This run uses the IHP SG13G2 PDK with a modified .lib file. The gates' delay, capacitance and power values were changed, so the results differ from those of the original IHP SG13G2. The other PDK files (.lef, .gds, wire RC) are unchanged.

**src/rtl/fxy_scan_ctrl.sv**
```systemverilog
// Scan sequencer for a two-output combinational function block: walks every
// input vector, captures s1/s2 truth tables and reports whether they agree.
module fxy_scan_ctrl #(
  parameter int unsigned N_IN   = 2,
  parameter int unsigned SETTLE = 1
) (
  input  logic              clk,
  input  logic              rst_n,
  input  logic              start,
  output logic [N_IN-1:0]   x_out,
  input  logic              s1_in,
  input  logic              s2_in,
  output logic              busy,
  output logic              done,
  output logic              equal,
  output logic [N_IN:0]     mismatch_cnt,
  output logic [N_IN-1:0]   first_bad,
  output logic [(1<<N_IN)-1:0] tt1,
  output logic [(1<<N_IN)-1:0] tt2
);

  localparam int unsigned NVEC  = 1 << N_IN;
  localparam int unsigned IDX_W = N_IN;
  localparam int unsigned CNT_W = N_IN + 1;
  localparam int unsigned SET_W = 4;

  typedef enum logic [1:0] {
    S_IDLE   = 2'd0,
    S_DRIVE  = 2'd1,
    S_SAMPLE = 2'd2,
    S_DONE   = 2'd3
  } state_e;

  state_e             state_q, state_d;
  logic [IDX_W-1:0]   idx_q, idx_d;
  logic [SET_W-1:0]   set_q, set_d;
  logic [IDX_W-1:0]   x_out_q, x_out_d;
  logic               busy_q, busy_d;
  logic               done_q, done_d;
  logic               equal_q, equal_d;
  logic [CNT_W-1:0]   cnt_q, cnt_d;
  logic [IDX_W-1:0]   first_bad_q, first_bad_d;
  logic [NVEC-1:0]    tt1_q, tt1_d;
  logic [NVEC-1:0]    tt2_q, tt2_d;

  // State and result registers
  always_ff @(posedge clk or negedge rst_n) begin
    if (!rst_n) begin
      state_q     <= S_IDLE;
      idx_q       <= '0;
      set_q       <= '0;
      x_out_q     <= '0;
      busy_q      <= 1'b0;
      done_q      <= 1'b0;
      equal_q     <= 1'b0;
      cnt_q       <= '0;
      first_bad_q <= '0;
      tt1_q       <= '0;
      tt2_q       <= '0;
    end else begin
      state_q     <= state_d;
      idx_q       <= idx_d;
      set_q       <= set_d;
      x_out_q     <= x_out_d;
      busy_q      <= busy_d;
      done_q      <= done_d;
      equal_q     <= equal_d;
      cnt_q       <= cnt_d;
      first_bad_q <= first_bad_d;
      tt1_q       <= tt1_d;
      tt2_q       <= tt2_d;
    end
  end

  // Next-state logic; output flops are loaded with the value for the next
  // state so they line up with the state they describe.
  always_comb begin
    state_d     = state_q;
    idx_d       = idx_q;
    set_d       = set_q;
    equal_d     = equal_q;
    cnt_d       = cnt_q;
    first_bad_d = first_bad_q;
    tt1_d       = tt1_q;
    tt2_d       = tt2_q;

    unique case (state_q)
      S_IDLE: begin
        if (start) begin
          state_d     = S_DRIVE;
          idx_d       = '0;
          set_d       = '0;
          equal_d     = 1'b0;
          cnt_d       = '0;
          first_bad_d = '0;
          tt1_d       = '0;
          tt2_d       = '0;
        end
      end
      S_DRIVE: begin
        if (set_q == SET_W'(SETTLE - 1)) begin
          state_d = S_SAMPLE;
          set_d   = '0;
        end else begin
          set_d = set_q + SET_W'(1);
        end
      end
      S_SAMPLE: begin
        tt1_d[idx_q] = s1_in;
        tt2_d[idx_q] = s2_in;
        if (s1_in != s2_in) begin
          cnt_d = cnt_q + CNT_W'(1);
          if (cnt_q == '0) first_bad_d = idx_q;
        end
        if (idx_q == IDX_W'(NVEC - 1)) begin
          state_d = S_DONE;
          equal_d = (cnt_d == '0);
        end else begin
          state_d = S_DRIVE;
          idx_d   = idx_q + IDX_W'(1);
        end
      end
      S_DONE: begin
        state_d = S_IDLE;
      end
      default: begin
        state_d = S_IDLE;
      end
    endcase

    busy_d  = (state_d == S_DRIVE) || (state_d == S_SAMPLE);
    done_d  = (state_d == S_DONE);
    x_out_d = busy_d ? idx_d : '0;
  end

  assign x_out        = x_out_q;
  assign busy         = busy_q;
  assign done         = done_q;
  assign equal        = equal_q;
  assign mismatch_cnt = cnt_q;
  assign first_bad    = first_bad_q;
  assign tt1          = tt1_q;
  assign tt2          = tt2_q;

endmodule
```
**config.mk**
```make
export PLATFORM = ihp-sg13g2
export DESIGN_NAME = fxy_scan_ctrl
export DESIGN_NICKNAME = d
export VERILOG_FILES = /design/src/rtl/fxy_scan_ctrl.sv
export SDC_FILE = /design/constraint.sdc
export NUM_CORES = 1
export LEC_CHECK = 0
export ABC_AREA = 1
export BUFFER_PORTS_ARGS = -buffer_cell sg13g2_buf_2
export CELL_PAD_IN_SITES_DETAIL_PLACEMENT = 0
export CELL_PAD_IN_SITES_GLOBAL_PLACEMENT = 1
export CORE_MARGIN = 17
export CORE_UTILIZATION = 34
export DETAILED_ROUTE_END_ITERATION = 16
export GPL_TIMING_DRIVEN = 0
export LIB_FILES = /design/modified/sg13g2_stdcell_typ_1p20V_25C.lib
export PLACE_DENSITY_LB_ADDON = 0.2
export RECOVER_POWER = 50
export SLEW_MARGIN = 10
export SYNTH_ARGS = -nofsm -noshare
export SYNTH_HDL_FRONTEND = slang
export SYNTH_SLANG_ARGS = --single-unit
export TNS_END_PERCENT = 20
```
**constraint.sdc**
```tcl
create_clock -name clk -period 2.82 [get_ports clk]
set_input_delay 0.141 -clock clk [delete_from_list [all_inputs] [get_ports clk]]
set_output_delay 0.141 -clock clk [all_outputs]
set_load 0.01 [all_outputs]
```
**ihp-sg13g2_excerpts/config.mk**
```make
# Excerpt of ihp-sg13g2/config.mk
# A value set with ?= is a default, which the design's own settings replace.
export DONT_USE_CELLS += \
sg13g2_lgcp_1 \
sg13g2_sighold \
sg13g2_slgcp_1 \
sg13g2_dfrbp_2
export IO_PLACER_V ?= Metal2
export IO_PLACER_H ?= Metal3
export MIN_ROUTING_LAYER    ?= Metal2
export MAX_ROUTING_LAYER    ?= Metal5
```
**ihp-sg13g2_excerpts/tech.lef**
```lef
# Excerpt of ihp-sg13g2/lef/sg13g2_tech.lef
LAYER Metal2
  TYPE ROUTING ;
  DIRECTION VERTICAL ;
  PITCH 0.48 ;
  WIDTH 0.20 ;
END Metal2
LAYER Metal3
  TYPE ROUTING ;
  DIRECTION HORIZONTAL ;
  PITCH 0.42 ;
  WIDTH 0.20 ;
END Metal3
LAYER Metal4
  TYPE ROUTING ;
  DIRECTION VERTICAL ;
  PITCH 0.48 ;
  WIDTH 0.20 ;
END Metal4
LAYER Metal5
  TYPE ROUTING ;
  DIRECTION HORIZONTAL ;
  PITCH 0.42 ;
  WIDTH 0.20 ;
END Metal5
# Excerpt of ihp-sg13g2/lef/sg13g2_stdcell.lef
SITE CoreSite
  CLASS CORE ;
  SIZE 0.48 BY 3.78 ;
END CoreSite
```
**ihp-sg13g2_excerpts/setRC.tcl**
```tcl
# Excerpt of ihp-sg13g2/setRC.tcl
# kohm/um and pF/um, for estimates until the routed wires are extracted.
set_layer_rc -layer Metal2 -resistance 2.53519E-03 -capacitance 1.69121E-04
set_layer_rc -layer Metal3 -resistance 1.54329E-03 -capacitance 1.82832E-04
set_layer_rc -layer Metal4 -resistance 6.31424E-04 -capacitance 1.66454E-04
set_layer_rc -layer Metal5 -resistance 6.84051E-04 -capacitance 8.57431E-05
set_wire_rc -signal -resistance 2.07259E-03 -capacitance 1.73072E-04
set_wire_rc -clock -resistance 2.48603E-03 -capacitance 1.44812E-04
```
**ihp-sg13g2_excerpts/modified/cells.lib**
```liberty
/* modified .lib: these are not the original PDK's values */
/* Excerpt of the modified library that the flow read. Cells: for some kinds of gate, the type with
   the most total area after synthesis (run 1). Some cells of the worst setup path after synthesis
   (run 1) are included. Delay tables are given for some arcs of that path, cut to the rows and
   columns near its slews and loads. Of an arc's conditions, only those that set its delay on the
   path are kept. The other tables are samples, cut to their first index points. Other cells,
   attributes and tables are omitted. */
/* /design/modified/sg13g2_stdcell_typ_1p20V_25C.lib (modified) */
library (sg13g2_stdcell_typ_1p20V_25C) {
  delay_model : table_lookup;
  capacitive_load_unit (1,pf);
  leakage_power_unit : "1pW";
  time_unit : "1ns";
  voltage_unit : "1V";
  nom_voltage : 1.2;
  power_lut_template (POWER_7x7ds1) {
    variable_1 : input_transition_time;
    variable_2 : total_output_net_capacitance;
  }
  lu_table_template (TIMING_DELAY_7x7ds1) {
    variable_1 : input_net_transition;
    variable_2 : total_output_net_capacitance;
  }
  power_lut_template (passive_POWER_7x1ds1) {
    variable_1 : input_transition_time;
  }
  cell (sg13g2_a21oi_1) {
    area : 9.072;
    cell_leakage_power : 87.0025;
    pin (Y) {
      direction : "output";
      function : "!((A1*A2)+B1)";
      timing () {
        related_pin : "A1";
        timing_sense : negative_unate;
        timing_type : combinational;
        cell_rise (TIMING_DELAY_7x7ds1) {
          index_1 ("0.0186, 0.0966, 0.174");
          index_2 ("0.001, 0.0234");
          values ( \
            "0.0525394, 0.200147", \
            "0.0813655, 0.236501", \
            "0.097145, 0.267066" \
          );
        }
      }
    }
    pin (A1) {
      direction : "input";
      capacitance : 0.00337559;
      rise_capacitance : 0.00334423;
      fall_capacitance : 0.00340695;
    }
    pin (A2) {
      direction : "input";
      capacitance : 0.00341543;
      rise_capacitance : 0.00346732;
      fall_capacitance : 0.00336354;
    }
    pin (B1) {
      direction : "input";
      capacitance : 0.00322368;
      rise_capacitance : 0.00330266;
      fall_capacitance : 0.00314472;
    }
  }
  cell (sg13g2_and2_1) {
    area : 9.072;
    cell_leakage_power : 77.0616;
    pin (X) {
      direction : "output";
      function : "(A*B)";
      timing () {
        related_pin : "A";
        timing_sense : positive_unate;
        timing_type : combinational;
        cell_rise (TIMING_DELAY_7x7ds1) {
          index_1 ("0.0186, 0.0966, 0.174");
          index_2 ("0.001, 0.0234, 0.039");
          values ( \
            "0.118673, 0.241797, 0.320025", \
            "0.176292, 0.301159, 0.379251", \
            "0.214104, 0.340449, 0.418946" \
          );
        }
      }
    }
    pin (A) {
      direction : "input";
      capacitance : 0.00261884;
      rise_capacitance : 0.0026207;
      fall_capacitance : 0.00261696;
    }
    pin (B) {
      direction : "input";
      capacitance : 0.0026122;
      rise_capacitance : 0.00266718;
      fall_capacitance : 0.00255722;
    }
  }
  cell (sg13g2_dfrbpq_1) {
    area : 48.9888;
    cell_leakage_power : 352.256;
    pin (Q) {
      direction : "output";
      function : "IQ";
      timing () {
        related_pin : "CLK";
        timing_sense : non_unate;
        timing_type : rising_edge;
        cell_fall (TIMING_DELAY_7x7ds1) {
          index_1 ("0.0186, 0.0966, 0.174");
          index_2 ("0.0234, 0.039");
          values ( \
            "0.273945, 0.319288", \
            "0.323377, 0.3689", \
            "0.35646, 0.401933" \
          );
        }
      }
    }
    pin (CLK) {
      direction : "input";
      capacitance : 0.00332362;
      rise_capacitance : 0.00356322;
      fall_capacitance : 0.00304408;
      internal_power () {
        rise_power (passive_POWER_7x1ds1) {
          index_1 ("0.0186, 0.0966");
          values ( \
            "0.0209889, 0.0202549" \
          );
        }
      }
    }
    pin (D) {
      direction : "input";
      capacitance : 0.00170354;
      rise_capacitance : 0.00169144;
      fall_capacitance : 0.00171566;
    }
    pin (RESET_B) {
      direction : "input";
      capacitance : 0.00610399;
      rise_capacitance : 0.00611591;
      fall_capacitance : 0.00609406;
    }
    ff (IQ,IQN) {
      clear : "RESET_B'";
      clocked_on : "CLK";
      next_state : "D";
    }
  }
  cell (sg13g2_inv_1) {
    area : 5.4432;
    cell_leakage_power : 37.8019;
    pin (Y) {
      direction : "output";
      function : "!(A)";
    }
    pin (A) {
      direction : "input";
      capacitance : 0.00260938;
      rise_capacitance : 0.00265647;
      fall_capacitance : 0.0025623;
    }
  }
  cell (sg13g2_inv_4) {
    area : 10.8864;
    pin (Y) {
      direction : "output";
      function : "!(A)";
      timing () {
        related_pin : "A";
        timing_sense : negative_unate;
        timing_type : combinational;
        cell_rise (TIMING_DELAY_7x7ds1) {
          index_1 ("0.0966, 0.174");
          index_2 ("0.001, 0.0936");
          values ( \
            "0.0434924, 0.177554", \
            "0.0531593, 0.224476" \
          );
        }
      }
    }
    pin (A) {
      direction : "input";
      capacitance : 0.0102112;
      rise_capacitance : 0.0103943;
      fall_capacitance : 0.010028;
    }
  }
  cell (sg13g2_inv_8) {
    area : 18.144;
    pin (Y) {
      direction : "output";
      function : "!(A)";
      timing () {
        related_pin : "A";
        timing_sense : negative_unate;
        timing_type : combinational;
        cell_rise (TIMING_DELAY_7x7ds1) {
          index_1 ("0.0966, 0.174, 0.3294");
          index_2 ("0.001, 0.1872, 0.312");
          values ( \
            "0.0420694, 0.177821, 0.241115", \
            "0.0512446, 0.224928, 0.295574", \
            "0.061781, 0.297375, 0.386407" \
          );
        }
      }
    }
    pin (A) {
      direction : "input";
      capacitance : 0.0204301;
      rise_capacitance : 0.0207954;
      fall_capacitance : 0.0200649;
    }
  }
  cell (sg13g2_nand2_1) {
    area : 7.2576;
    cell_leakage_power : 38.9979;
    pin (Y) {
      direction : "output";
      function : "!(A*B)";
      timing () {
        related_pin : "A";
        timing_sense : negative_unate;
        timing_type : combinational;
        cell_fall (TIMING_DELAY_7x7ds1) {
          index_1 ("0.0966, 0.174, 0.3294");
          index_2 ("0.001, 0.0234, 0.039");
          values ( \
            "0.0682812, 0.213623, 0.296928", \
            "0.0848468, 0.259545, 0.348545", \
            "0.107501, 0.33173, 0.436139" \
          );
        }
      }
      internal_power () {
        related_pin : "B";
        rise_power (POWER_7x7ds1) {
          index_1 ("0.0186, 0.0966");
          index_2 ("0.001, 0.0234, 0.039");
          values ( \
            "0.00253196, 0.00272346, 0.00269143", \
            "0.00233394, 0.00254677, 0.00255351" \
          );
        }
      }
    }
    pin (A) {
      direction : "input";
      capacitance : 0.00317452;
      rise_capacitance : 0.0032204;
      fall_capacitance : 0.00312864;
    }
    pin (B) {
      direction : "input";
      capacitance : 0.00327593;
      rise_capacitance : 0.00340563;
      fall_capacitance : 0.00314622;
    }
  }
  cell (sg13g2_nand3_1) {
    area : 9.072;
    pin (Y) {
      direction : "output";
      function : "!(A*B*C)";
      timing () {
        related_pin : "A";
        timing_sense : negative_unate;
        timing_type : combinational;
        cell_fall (TIMING_DELAY_7x7ds1) {
          index_1 ("0.0186, 0.0966");
          index_2 ("0.001, 0.0234, 0.039");
          values ( \
            "0.0566692, 0.232513, 0.352565", \
            "0.0895526, 0.280034, 0.400769" \
          );
        }
      }
    }
    pin (A) {
      direction : "input";
      capacitance : 0.00316775;
      rise_capacitance : 0.00320731;
      fall_capacitance : 0.00312818;
    }
    pin (B) {
      direction : "input";
      capacitance : 0.00331044;
      rise_capacitance : 0.0034264;
      fall_capacitance : 0.00319448;
    }
    pin (C) {
      direction : "input";
      capacitance : 0.00327709;
      rise_capacitance : 0.00341028;
      fall_capacitance : 0.0031439;
    }
  }
  cell (sg13g2_nor2_1) {
    area : 7.2576;
    cell_leakage_power : 40.6325;
    pin (Y) {
      direction : "output";
      function : "!(A+B)";
      timing () {
        related_pin : "A";
        timing_sense : negative_unate;
        timing_type : combinational;
        cell_rise (TIMING_DELAY_7x7ds1) {
          index_1 ("0.0186, 0.0966");
          index_2 ("0.001, 0.0234, 0.039");
          values ( \
            "0.0570491, 0.235167, 0.357267", \
            "0.0892304, 0.277494, 0.400005" \
          );
        }
      }
    }
    pin (A) {
      direction : "input";
      capacitance : 0.00386166;
      rise_capacitance : 0.00382547;
      fall_capacitance : 0.00389786;
    }
    pin (B) {
      direction : "input";
      capacitance : 0.00370721;
      rise_capacitance : 0.00380082;
      fall_capacitance : 0.00361358;
    }
  }
  cell (sg13g2_o21ai_1) {
    area : 9.072;
    cell_leakage_power : 102.578;
    pin (Y) {
      direction : "output";
      function : "!((A1+A2)*B1)";
      timing () {
        related_pin : "A2";
        timing_sense : negative_unate;
        timing_type : combinational;
        cell_rise (TIMING_DELAY_7x7ds1) {
          index_1 ("0.0186, 0.0966");
          index_2 ("0.001, 0.0234");
          values ( \
            "0.0660867, 0.244491", \
            "0.0993241, 0.284751" \
          );
        }
      }
      timing () {
        related_pin : "B1";
        timing_sense : negative_unate;
        timing_type : combinational;
        when : "(!A1 * A2)";
        cell_rise (TIMING_DELAY_7x7ds1) {
          index_1 ("0.0186, 0.0966");
          index_2 ("0.001, 0.0234");
          values ( \
            "0.0296188, 0.117365", \
            "0.056491, 0.166399" \
          );
        }
      }
      internal_power () {
        related_pin : "B1";
        rise_power (POWER_7x7ds1) {
          index_1 ("0.0186, 0.0966, 0.174");
          index_2 ("0.001, 0.0234");
          values ( \
            "0.00246838, 0.00321691", \
            "0.00224484, 0.0028729", \
            "0.00246096, 0.00266206" \
          );
        }
      }
    }
    pin (A1) {
      direction : "input";
      capacitance : 0.00441673;
      rise_capacitance : 0.00453808;
      fall_capacitance : 0.00429539;
    }
    pin (A2) {
      direction : "input";
      capacitance : 0.00437619;
      rise_capacitance : 0.00462108;
      fall_capacitance : 0.00413129;
    }
    pin (B1) {
      direction : "input";
      capacitance : 0.00420462;
      rise_capacitance : 0.0043225;
      fall_capacitance : 0.00408673;
    }
  }
}
```
(results with the modified .lib)
Use of the excerpt's cells after synthesis (run 1):

Cells by type
* dfrbpq_1: number 26, total area 1273.7 um^2
* nand2_1: number 32, total area 232.2 um^2
* o21ai_1: number 19, total area 172.4 um^2
* inv_1: number 20, total area 108.9 um^2
* nor2_1: number 14, total area 101.6 um^2
* a21oi_1: number 10, total area 90.7 um^2
* nand3_1: number 10, total area 90.7 um^2
* inv_8: number 1, total area 18.1 um^2
* inv_4: number 1, total area 10.9 um^2
* and2_1: number 1, total area 9.1 um^2
* types not in the excerpt (5): number 8, total area 78.0 um^2
* total: number 142, total area 2186.4 um^2

Worst setup path after synthesis (run 1), arc by arc:

OpenSTA, ideal clock, no wires.

* path kind: reg2reg
* clock arrival at the launching flip-flop: 0.0000 ns

Arcs
* dfrbpq_1: pins CLK to Q, edges rise to fall, slew at the input 0.0000 ns, load capacitance 0.0271 pF, cell delay 0.2729 ns, output arrival 0.2729 ns
* inv_8: pins A to Y, edges fall to rise, slew at the input 0.1174 ns, load capacitance 0.0134 pF, cell delay 0.0543 ns, output arrival 0.3271 ns
* nand2_2: pins A to Y, edges rise to fall, slew at the input 0.0436 ns, load capacitance 0.0288 pF, cell delay 0.1284 ns, output arrival 0.4555 ns
* inv_4: pins A to Y, edges fall to rise, slew at the input 0.1331 ns, load capacitance 0.0242 pF, cell delay 0.0860 ns, output arrival 0.5415 ns
* nand3_1: pins A to Y, edges rise to fall, slew at the input 0.0708 ns, load capacitance 0.0041 pF, cell delay 0.1046 ns, output arrival 0.6462 ns
* o21ai_1: pins A2 to Y, edges fall to rise, slew at the input 0.0867 ns, load capacitance 0.0157 pF, cell delay 0.2161 ns, output arrival 0.8623 ns
* nand2_1: pins A to Y, edges rise to fall, slew at the input 0.2193 ns, load capacitance 0.0041 pF, cell delay 0.1175 ns, output arrival 0.9798 ns
* o21ai_1: pins B1 to Y, edges fall to rise, slew at the input 0.0891 ns, load capacitance 0.0017 pF, cell delay 0.0572 ns, output arrival 1.0370 ns

* data arrival time: 1.0370 ns
* data required time: 2.6434 ns
* slack: 1.6064 ns

(results with the modified .lib)
==> results of run 1 <==
## cell usage in the layout (no fill, tap or decap), types with 2 or more instances in the layout
cell / synthesis / routed
nand2_1: 32 / 32
inv_1: 20 / 20
buf_4: 0 / 5
nand2b_1: 2 / 2
buf_2: 0 / 15
o21ai_1: 19 / 19
a21o_1: 2 / 2
nand3_1: 10 / 10
buf_1: 0 / 14
a21oi_1: 10 / 10
nor2_1: 14 / 14
inv_2: 2 / 2
dfrbpq_1: 26 / 26
## Yosys cell counts, drive strengths merged
| cell | n | area share (%) |
|---|---|---|
| nand2 | 33 | 11 |
| dfrbpq | 26 | 58 |
| inv | 24 | 7.0 |
| o21ai | 19 | 7.9 |
| nor2 | 14 | 4.6 |
| a21oi | 10 | 4.1 |
| nand3 | 10 | 4.1 |
| a21o | 2 | 1.2 |
| nand2b | 2 | 0.83 |
| and2 | 1 | 0.41 |
| nor3 | 1 | 0.41 |
## final cells by class
| class | count | area (um^2) |
|---|---|---|
| fillers | 370 | 3527 |
| flip-flops and latches | 26 | 1274 |
| multi-input cells | 92 | 760.2 |
| repair buffers | 27 | 219.5 |
| inverters | 24 | 152.4 |
| clock buffers | 7 | 90.72 |
## final timing paths
path,end,slack (ps),depth (start not counted)
hold reg to reg,set_q[3],390,1
min in group asynchronous,tt2[0],450,3
setup / recovery,first_bad[0],1330,5
hold / removal,tt2[0],170,3
setup reg to reg,first_bad[0],1330,5
max in group asynchronous,first_bad[0],2190,3
## sequential cells by signal (all words and copies together) (netlist names), 2 cells and up
| signal | cells |
|---|---|
| tt1 | 4 |
| first_bad | 2 |
| x_out | 2 |
| set_q | 4 |
| tt2 | 4 |
| mismatch_cnt | 3 |
| state_q | 2 |
| idx_q | 2 |
## logic make-up after synthesis
group | count (synthesis) | share of synthesized area [%]
compound gates | 31 | 13.20
simple gates | 61 | 21.58
flops | 26 | 58.26
buf+inv | 24 | 6.971
## worst max-delay path, delay by kind of cell, from the launching register on
kind	cells	cell delay, ps
buffers and inverters	1	220
flip-flops	1	310
AND/OR/NAND/NOR	2	510
AO/OA/AOI/OAI	2	270
## power breakdown
group / internal (W) / total, W / switching [W]
clock network: 0.0000966 / 0.000187 / 0.0000903
registers: 0.00124 / 0.00129 / 0.0000502
logic: 0.000132 / 0.000322 / 0.000189
total: 0.00147 / 0.00180 / 0.000330
## stage by stage
step	hold WS (ps)	instances	utilization [%]	power [W]
floorplan	268.1	142	-	0.001511
global placement	361.1	164	39.61	0.001641
detailed placement	369.6	169	40.21	0.001645
CTS	162.9	176	41.72	0.001823
global route	171.1	176	41.45	0.001869
finish	172.3	176	41.45	0.001800
## routing by layer
metal	GRT usage [%]	vias up	routed length, um
Metal2	9.441	444	1813
Metal1	-	549	-
Metal5	0	-	0
Metal4	0	0	5
Metal3	7.596	2	1898
==> impl_metrics.py, run 1 <==
metrics = {
    "logic_synthesis": {
        "synth.distinct_cells": 15,
        "syn_nets": 147,
        "yosysSeqAreaShare_pct": 58.26,
        "yosysWarnings": 1,
        "synth_area_per_cell_um2": 15.40,
        "postSynthCellCount": 142,
        "ys_seq_elements": 26,
        "syn_area_um2": 2186,
    },
    "sta": {
        "setup_viol": 0,
        "slew_headroom_pct": 85.57,
        "fmax_mhz": 672.8,
        "tightestPinTransition_ps": 361.7,
        "fin_crit_ps": 1486,
        "slew_viol_final": 0,
        "fin_ws_ps": 1334,
        "clock_skew_ps": 2.244,
        "final_hold_viol_count": 0,
        "timing.final.crit_share_pct": 52.71,
        "rsz0062_at_grt": "no",
        "drv_fanout": 0,
        "finalSetupTns_ps": 0,
    },
    "finish": {
        "syn_to_final_growth_pct": 14.19,
        "drive_gt1_share_pct": 14.20,
        "fin_area_um2": 2497,
        "final_nets": 181,
        "antenna_cells": 0,
    },
    "min_path": {
        "worstHoldStart": "s2_in",
        "min-delay-path-class": "primary input to flop",
    },
    "grt": {
        "grt_antenna_before_repair": 0,
        "grt_pass1_vias": 1004,
        "grt_pass1_wl_mm": 5.817,
        "track_usage_pct": 4.213,
        "grt_max_degree": 9,
        "grt-ovfl-total": 0,
    },
    "job": {
        "maxCapViolations": 0,
    },
    "worst_setup_path": {
        "path_common_cell": "o21ai_1",
        "path_cells": "nor3_1, inv_1, o21ai_1, nand2_1, o21ai_1",
        "required_ps": 2860,
        "crit_path_end_kind": "flop",
        "slowest_delay_ps": 370,
        "cp_max_fo": 4,
        "cp_slowest_cell": "nor3_1",
        "path_class": "flop to flop",
        "crit_start": "state_q[0]",
        "crit_arrival_ps": 1530,
        "rr_startpoint": "state_q[0]",
        "critPathLaunchType": "flop",
    },
    "clock_network": {
        "clk_latency_ps": 220,
        "cts_resized": 0,
        "postCtsHoldBufs": 0,
        "cts_tree": "built",
        "cts_setup_buffers": 0,
        "cts_buffers": 5,
        "clkSinkCount": 26,
        "clockRootBuffer": "buf_4",
        "path_clk_slew_ps": 50,
        "clk_path_buf_depth": 2,
        "htree_levels": 2,
    },
    "power": {
        "peakVddDrop_v": 0.004515,
        "p_per_area_nw_per_um2": 721.1,
        "leakage_nw": 188.0,
    },
    "run_status": {
        "status": "complete, no violations",
    },
    "routing": {
        "drc": 0,
        "drt-wirelength-per-cell_um": 21.11,
        "wirelength_mm": 3.716,
        "vias_per_cell": 5.653,
        "dr.pass1.iters": 4,
        "drt_iter0_markers": 37,
        "vias": 995,
        "ant_nets": 0,
    },
    "floorplanning": {
        "num_tap_cells": 0,
        "initial_utilization_pct": 36.30,
        "rows": 20,
        "die_w_um": 114.2,
        "die_area_um2": 13040,
        "core_area_um2": 6024,
        "fp.dieH_um": 114.2,
        "ioPinCount": 23,
    },
    "placement": {
        "dp_hpwl_mm": 2.857,
        "post-place-ws_ps": 1330,
        "port_buffers": 22,
        "gp_congestion": 0.4733,
        "place_area_um2": 2422,
    },
}
Power figures use the tool's default switching activity.
==> run 2, diff against run 1 <==
==> constraint.sdc (replaced) <==
create_clock -name clk -period 1.21 [get_ports clk]
set_input_delay 0.0605 -clock clk [delete_from_list [all_inputs] [get_ports clk]]
set_output_delay 0.0605 -clock clk [all_outputs]
set_load 0.01 [all_outputs]
(results with the modified .lib)
==> run 2 against run 1 <==
The flow now finishes with violations (setup timing). Total power up 140%. Worst hold slack worse by 76 ps. Cell count up 4.5%. Wire length up 8.3%. Global-route usage up 0.23 points. Clock power up 140%. Utilization up 2.3 points. Critical endpoint is now equal. Count of clock-buffer cells in the layout unchanged. Flip-flop and latch count unchanged. Critical path type unchanged.
==> impl_metrics.py, run 2 (same netlist as run 1, synthesis figures left out) <==
metrics = {
    "run_status": {
        "status": "finished with violations",
        "violations": "setup timing",
    },
    "min_path": {
        "min_path_cells": 3,
        "worstHoldStart": "s1_in",
        "min-delay-path-class": "primary input to flop",
        "whs_endpoint": "tt1[0]",
    },
    "placement": {
        "dp_hpwl_mm": 3.035,
        "placed_cells": 168,
        "post-place-ws_ps": -234.1,
        "port_buffers": 22,
        "gp_congestion": 0.4543,
    },
    "worst_setup_path": {
        "r2r-end": "equal",
        "critPathLaunchType": "flop",
        "path_common_cell": "nand2_2",
        "path_class": "flop to flop",
        "r2r_cells": 8,
        "crit_path_end_kind": "flop",
        "rr_startpoint": "state_q[0]",
        "required_ps": 1280,
        "slowest_delay_ps": 300,
        "crit_arrival_ps": 1290,
        "path_cells": "inv_8, nand2_2, buf_1, nor2_2, nor2_2, a21oi_2, nand2_2, nand2_2",
        "cp_max_fo": 4,
        "cp_slowest_cell": "dfrbpq_2",
        "worst-r2r-setup-slack_ps": -5,
    },
    "sta": {
        "timing.final.crit_share_pct": 100.4,
        "fin_crit_ps": 1215,
        "fin_ws_ps": -5.434,
        "drv_fanout": 0,
        "slew_viol_final": 0,
        "slew_headroom_pct": 86.63,
        "tightestPinTransition_ps": 335.4,
        "fmax_mhz": 822.8,
        "final_hold_viol_count": 0,
        "clock_skew_ps": 7.573,
        "setup_viol": 1,
        "hold_slack_ps": 95.84,
        "rsz0062_at_grt": "yes",
    },
    "grt": {
        "grt_pass1_vias": 1084,
        "track_usage_pct": 4.439,
        "grt_antenna_before_repair": 0,
        "grt-ovfl-total": 0,
        "grt_pass1_wl_mm": 6.249,
        "grt_max_degree": 9,
    },
    "finish": {
        "antenna_cells": 0,
        "final_common_cell": "nand2_1",
        "fillers": 383,
        "final_util_pct": 43.73,
        "fin_cells": 184,
        "syn_to_final_growth_pct": 20.50,
        "drive_gt1_share_pct": 26.09,
        "final_nets": 189,
        "layout_common_cells": "nand2_1, dfrbpq_1, buf_1, o21ai_1, inv_1",
    },
    "routing": {
        "drt-wirelength-per-cell_um": 21.87,
        "drt_iter0_markers": 36,
        "drc": 0,
        "vias": 1028,
        "ant_nets": 0,
        "vias_per_cell": 5.587,
        "wirelength_mm": 4.024,
        "dr.pass1.iters": 4,
    },
    "floorplanning": {
        "die_area_um2": 13040,
        "ioPinCount": 23,
        "core_area_um2": 6024,
        "initial_utilization_pct": 36.30,
        "die_w_um": 114.2,
        "rows": 20,
        "num_tap_cells": 0,
        "fp.dieH_um": 114.2,
    },
    "clock_network": {
        "clockRootBuffer": "buf_4",
        "htree_levels": 2,
        "path_clk_slew_ps": 60,
        "cts_tree": "built",
        "clkSinkCount": 26,
        "clk_path_buf_depth": 2,
        "cts_buffers": 5,
        "clk_latency_ps": 220,
    },
    "power": {
        "p_sw_share_pct": 19.40,
        "leakage_nw": 177.6,
        "seqPwrFrac_pct": 69.8,
        "peakVddDrop_v": 0.004949,
        "p_per_area_nw_per_um2": 1649,
        "power_switching_w": 0.0008426,
        "clkPwrFrac_pct": 10.2,
        "pwr-share-comb_pct": 20.0,
        "internal_power_w": 0.003501,
        "power.total_w": 0.004344,
    },
    "job": {
        "maxCapViolations": 0,
    },
}
## run 2: routing by layer
layer	track usage, %	vias to the layer above	wire length [um]
Metal4	0	0	32
Metal3	7.851	6	1898
Metal5	0	-	0
Metal1	-	558	-
Metal2	10.14	464	2093
## run 2: what timing repair did
item                                    CTS  global route
setup buffers                             6             3
endpoints found under the setup margin   15            18
pin swaps                                 4             3
endpoints found under the hold margin     0             0
resized for setup                         5            18
hold buffers                              0             0
## run 2: cell type report
cell class	instances	area [um^2]	area share [%]
flip-flops and latches	26	1279	48.55
multi-input cells	92	827.4	31.40
repair buffers	35	277.6	10.54
inverters	24	159.7	6.061
clock buffers	7	90.72	3.444
## run 2: how the worst max path moves through the flow
stage	startpoint	to	slack, ps
after CTS	state_q[0]	equal	-40
after floorplan	state_q[1]	first_bad[0]	3
after global routing	state_q[0]	first_bad[0]	-100
after global placement	state_q[1]	first_bad[0]	-250
after detailed placement	state_q[1]	first_bad[0]	-230
final	state_q[0]	equal	-5
## run 2: worst max-delay path: cells and delay by family, from the launching register on
family | cells | cell delay [ps]
compound gates | 1 | 110
buf+inv | 2 | 160
flops | 1 | 300
simple gates | 5 | 520
## run 2: power groups by stage
| stage | clock network, W | logic (W) | registers, W |
|---|---|---|---|
| 2_1_floorplan | 0 | 0.000446 | 0.00308 |
| 3_3_place_gp | 0 | 0.000786 | 0.00305 |
| 3_5_place_dp | 0 | 0.000789 | 0.00306 |
| 4_1_cts | 0.000457 | 0.000839 | 0.00303 |
| 5_1_grt | 0.000491 | 0.000962 | 0.00305 |
| 6_report | 0.000442 | 0.000869 | 0.00303 |
## run 2: through the flow
stage	instance area, um^2	setup TNS [ps]
6_report	2635	-5.434
3_5_place_dp	2417	-1353
2_1_floorplan	2188	0
5_1_grt	2635	-481.9
4_1_cts	2573	-50.62
3_3_place_gp	2388	-1522
==> run 3, diff against run 2 <==
--- a/config.mk
+++ b/config.mk
@@ -5,14 +5,13 @@
 export SDC_FILE = /design/constraint.sdc
 export NUM_CORES = 1
 export LEC_CHECK = 0
-export ABC_AREA = 1
+export ABC_AREA = 0
 export BUFFER_PORTS_ARGS = -buffer_cell sg13g2_buf_2
 export CELL_PAD_IN_SITES_DETAIL_PLACEMENT = 0
 export CELL_PAD_IN_SITES_GLOBAL_PLACEMENT = 1
 export CORE_MARGIN = 17
 export CORE_UTILIZATION = 34
 export DETAILED_ROUTE_END_ITERATION = 16
-export GPL_TIMING_DRIVEN = 0
 export LIB_FILES = /design/modified/sg13g2_stdcell_typ_1p20V_25C.lib
 export PLACE_DENSITY_LB_ADDON = 0.2
 export RECOVER_POWER = 50
(results with the modified .lib)
==> run 3 against run 2 <==
The flow now finishes without violations. Via count is 4.0% higher. Critical path depth fell by 4. Area after synthesis is 0.33% lower. Flip-flop and latch count unchanged. Total power up 2.8%. Fmax rose by 1.9%. Count of clock-buffer cells in the layout stayed put. Largest power group unchanged.
==> impl_metrics.py, run 3 <==
metrics = {
    "run_status": {
        "status": "complete, no violations",
    },
    "routing": {
        "wirelength_mm": 4.028,
        "vias_per_cell": 5.686,
        "drc": 0,
        "vias": 1069,
        "dr.pass1.iters": 4,
        "drt-wirelength-per-cell_um": 21.43,
        "ant_nets": 0,
        "wl_metal2_mm": 2.106,
        "drt_iter0_markers": 31,
        "dr_wl_metal4_um": 52,
        "wl_metal3_mm": 1.868,
    },
    "power": {
        "leakage_nw": 173.9,
        "p_per_area_nw_per_um2": 1629,
        "p_sw_share_pct": 18.56,
        "peakVddDrop_v": 0.01307,
        "power.total_w": 0.004466,
        "power_switching_w": 0.0008289,
        "internal_power_w": 0.003637,
        "pwr-share-comb_pct": 23.1,
        "seqPwrFrac_pct": 67.0,
        "clkPwrFrac_pct": 9.8,
    },
    "floorplanning": {
        "num_tap_cells": 0,
        "core_area_um2": 6024,
        "fp.dieH_um": 114.1,
        "rows": 20,
        "die_w_um": 114.1,
        "die_area_um2": 13010,
        "initial_utilization_pct": 36.17,
        "ioPinCount": 23,
    },
    "logic_synthesis": {
        "netlist_top_cells_count": "dfrbpq_1, o21ai_1, inv_1",
        "yosysTopAreaCellShare_pct": 58.46,
        "ys_seq_elements": 26,
        "synth.area.top_cells": "dfrbpq_1, o21ai_1, nand3_1, a22oi_1, nand2_1",
        "yosysSeqAreaShare_pct": 58.46,
        "yosysTopAreaCell": "dfrbpq_1",
        "yosysWarnings": 1,
        "synth.distinct_cells": 24,
        "synth_area_per_cell_um2": 17.57,
        "synth.most_common_cell": "dfrbpq_1",
        "syn_nets": 129,
        "syn_area_um2": 2179,
        "ys.flop_type": "dfrbpq_1",
        "postSynthCellCount": 124,
    },
    "finish": {
        "fin_cells": 188,
        "fillers": 385,
        "final_util_pct": 45.51,
        "fin_area_um2": 2742,
        "final_nets": 192,
        "regArea_um2": 1279,
        "antenna_cells": 0,
        "syn_to_final_growth_pct": 25.81,
        "layout_common_cells": "buf_1, dfrbpq_1, buf_2, o21ai_1, inv_1",
        "final_common_cell": "buf_1",
        "drive_gt1_share_pct": 21.81,
        "multi_input_area_um2": 843.7,
    },
    "grt": {
        "track_usage_pct": 4.535,
        "grt_max_degree": 9,
        "grt_pass1_wl_mm": 6.436,
        "grt_pass1_vias": 1112,
        "grt-ovfl-total": 0,
        "grt_antenna_before_repair": 0,
    },
    "sta": {
        "clock_skew_ps": 5.283,
        "setup_viol": 0,
        "final_hold_viol_count": 0,
        "fin_ws_ps": 17.75,
        "fin_crit_ps": 1192,
        "tightestPinTransition_ps": 287.4,
        "rsz0062_at_grt": "yes",
        "timing.final.crit_share_pct": 98.53,
        "fmax_mhz": 838.8,
        "slew_viol_final": 0,
        "drv_fanout": 0,
        "slew_headroom_pct": 88.54,
    },
    "worst_setup_path": {
        "r2r_cells": 4,
        "r2r-end": "equal",
        "crit_path_end_kind": "flop",
        "slowest_delay_ps": 310,
        "worst-r2r-setup-slack_ps": 20,
        "rr_startpoint": "mismatch_cnt[0]",
        "crit_arrival_ps": 1250,
        "path_cells": "and2_2, and3_1, a22oi_1, o21ai_1",
        "cp-endpoint": "equal",
        "critPathLaunchType": "flop",
        "required_ps": 1270,
        "cp_max_fo": 4,
        "cp_slowest_cell": "dfrbpq_1",
        "crit_start": "mismatch_cnt[0]",
        "path_class": "flop to flop",
    },
    "clock_network": {
        "clk_latency_ps": 220,
        "clockRootBuffer": "buf_4",
        "path_clk_slew_ps": 60,
        "cts_buffers": 5,
        "postCtsHoldBufs": 0,
        "cts_tree": "built",
        "htree_levels": 2,
        "clk_path_buf_depth": 2,
        "clkSinkCount": 26,
    },
    "placement": {
        "gp_congestion": 0.4702,
        "dp_hpwl_mm": 3.144,
        "place_area_um2": 2576,
        "post-place-ws_ps": 0.8908,
        "placed_cells": 172,
        "port_buffers": 22,
    },
    "min_path": {
        "min-delay-path-class": "primary input to flop",
    },
    "job": {
        "maxCapViolations": 0,
    },
}
run 3: changes by cell type after synthesis, moves of 2 or more:
cell,change
inv_1,-7
nand2b_1,+2
inv_2,-2
and2_1,+4
a22oi_1,+7
xor2_1,+2
nand2_1,-22
nor2_1,-6
a21oi_1,-7
mux2_1,+3
run 3: through the flow:
step | setup TNS (ps) | hold WS [ps]
after floorplan | -32.57 | 161.9
final | 0 | 66.12
after CTS | -9.181 | 56.40
after detailed placement | 0 | 297.5
after global routing | -211.2 | 49.96
after global placement | 0 | 290.8
run 3: repair_timing:
action,4_1_cts,5_1_grt
setup buffers,3,5
gates cloned,0,0
endpoints found under the setup margin,3,18
gates resized for setup,0,7
pin swaps,0,8
run 3: worst max-delay path: cells and delay by family (launching register included):
| family | cells | cell delay [ps] |
|---|---|---|
| AO/OA/AOI/OAI | 2 | 200 |
| AND/OR/NAND/NOR | 2 | 520 |
| flip-flops | 1 | 310 |
run 3: layout make-up:
| type | count | share of cell area, % |
|---|---|---|
| Timing Repair Buffer | 57 | 16.48 |
| Inverter | 13 | 2.581 |
| Sequential cell | 26 | 46.66 |
| Clock inverter | 1 | 0.1985 |
| Clock buffer | 7 | 3.309 |
| Multi-Input combinational cell | 84 | 30.77 |
run 3: worst min path at each step:
stage / depth (start not counted) / end / slack (ps) / from
6_report: 2 / idx_q[0] / 70 / start
3_5_place_dp: 2 / idx_q[0] / 300 / start
2_1_floorplan: 1 / idx_q[1] / 160 / start
4_1_cts: 2 / idx_q[0] / 60 / start
5_1_grt: 2 / idx_q[0] / 50 / start
3_3_place_gp: 2 / idx_q[1] / 290 / start
run 3: cells by family after synthesis:
| logic type | Yosys count | share of synthesized area (%) |
|---|---|---|
| muxes | 4 | 3.414 |
| AOI/OAI and AO/OA | 32 | 14.48 |
| buffers and inverters | 14 | 3.914 |
| and+or+nand+nor | 46 | 18.40 |
| xor gates and xnor gates | 2 | 1.332 |
| DFF | 26 | 58.46 |
run 3: power groups by stage:
stage               registers [W]  clock network [W]  logic, W
detailed placement        0.00302                  0  0.000975
floorplan                 0.00306                  0  0.000523
CTS                       0.00298           0.000449  0.000997
global placement          0.00301                  0  0.000969
global route              0.00301           0.000487   0.00114
finish                    0.00299           0.000439   0.00103
run 3: metal layers:
metal   share of wire, %  GRT usage [%]
Metal2                52          10.66
Metal3                46          7.795
Metal4               1.3              0
Metal5                 0              0
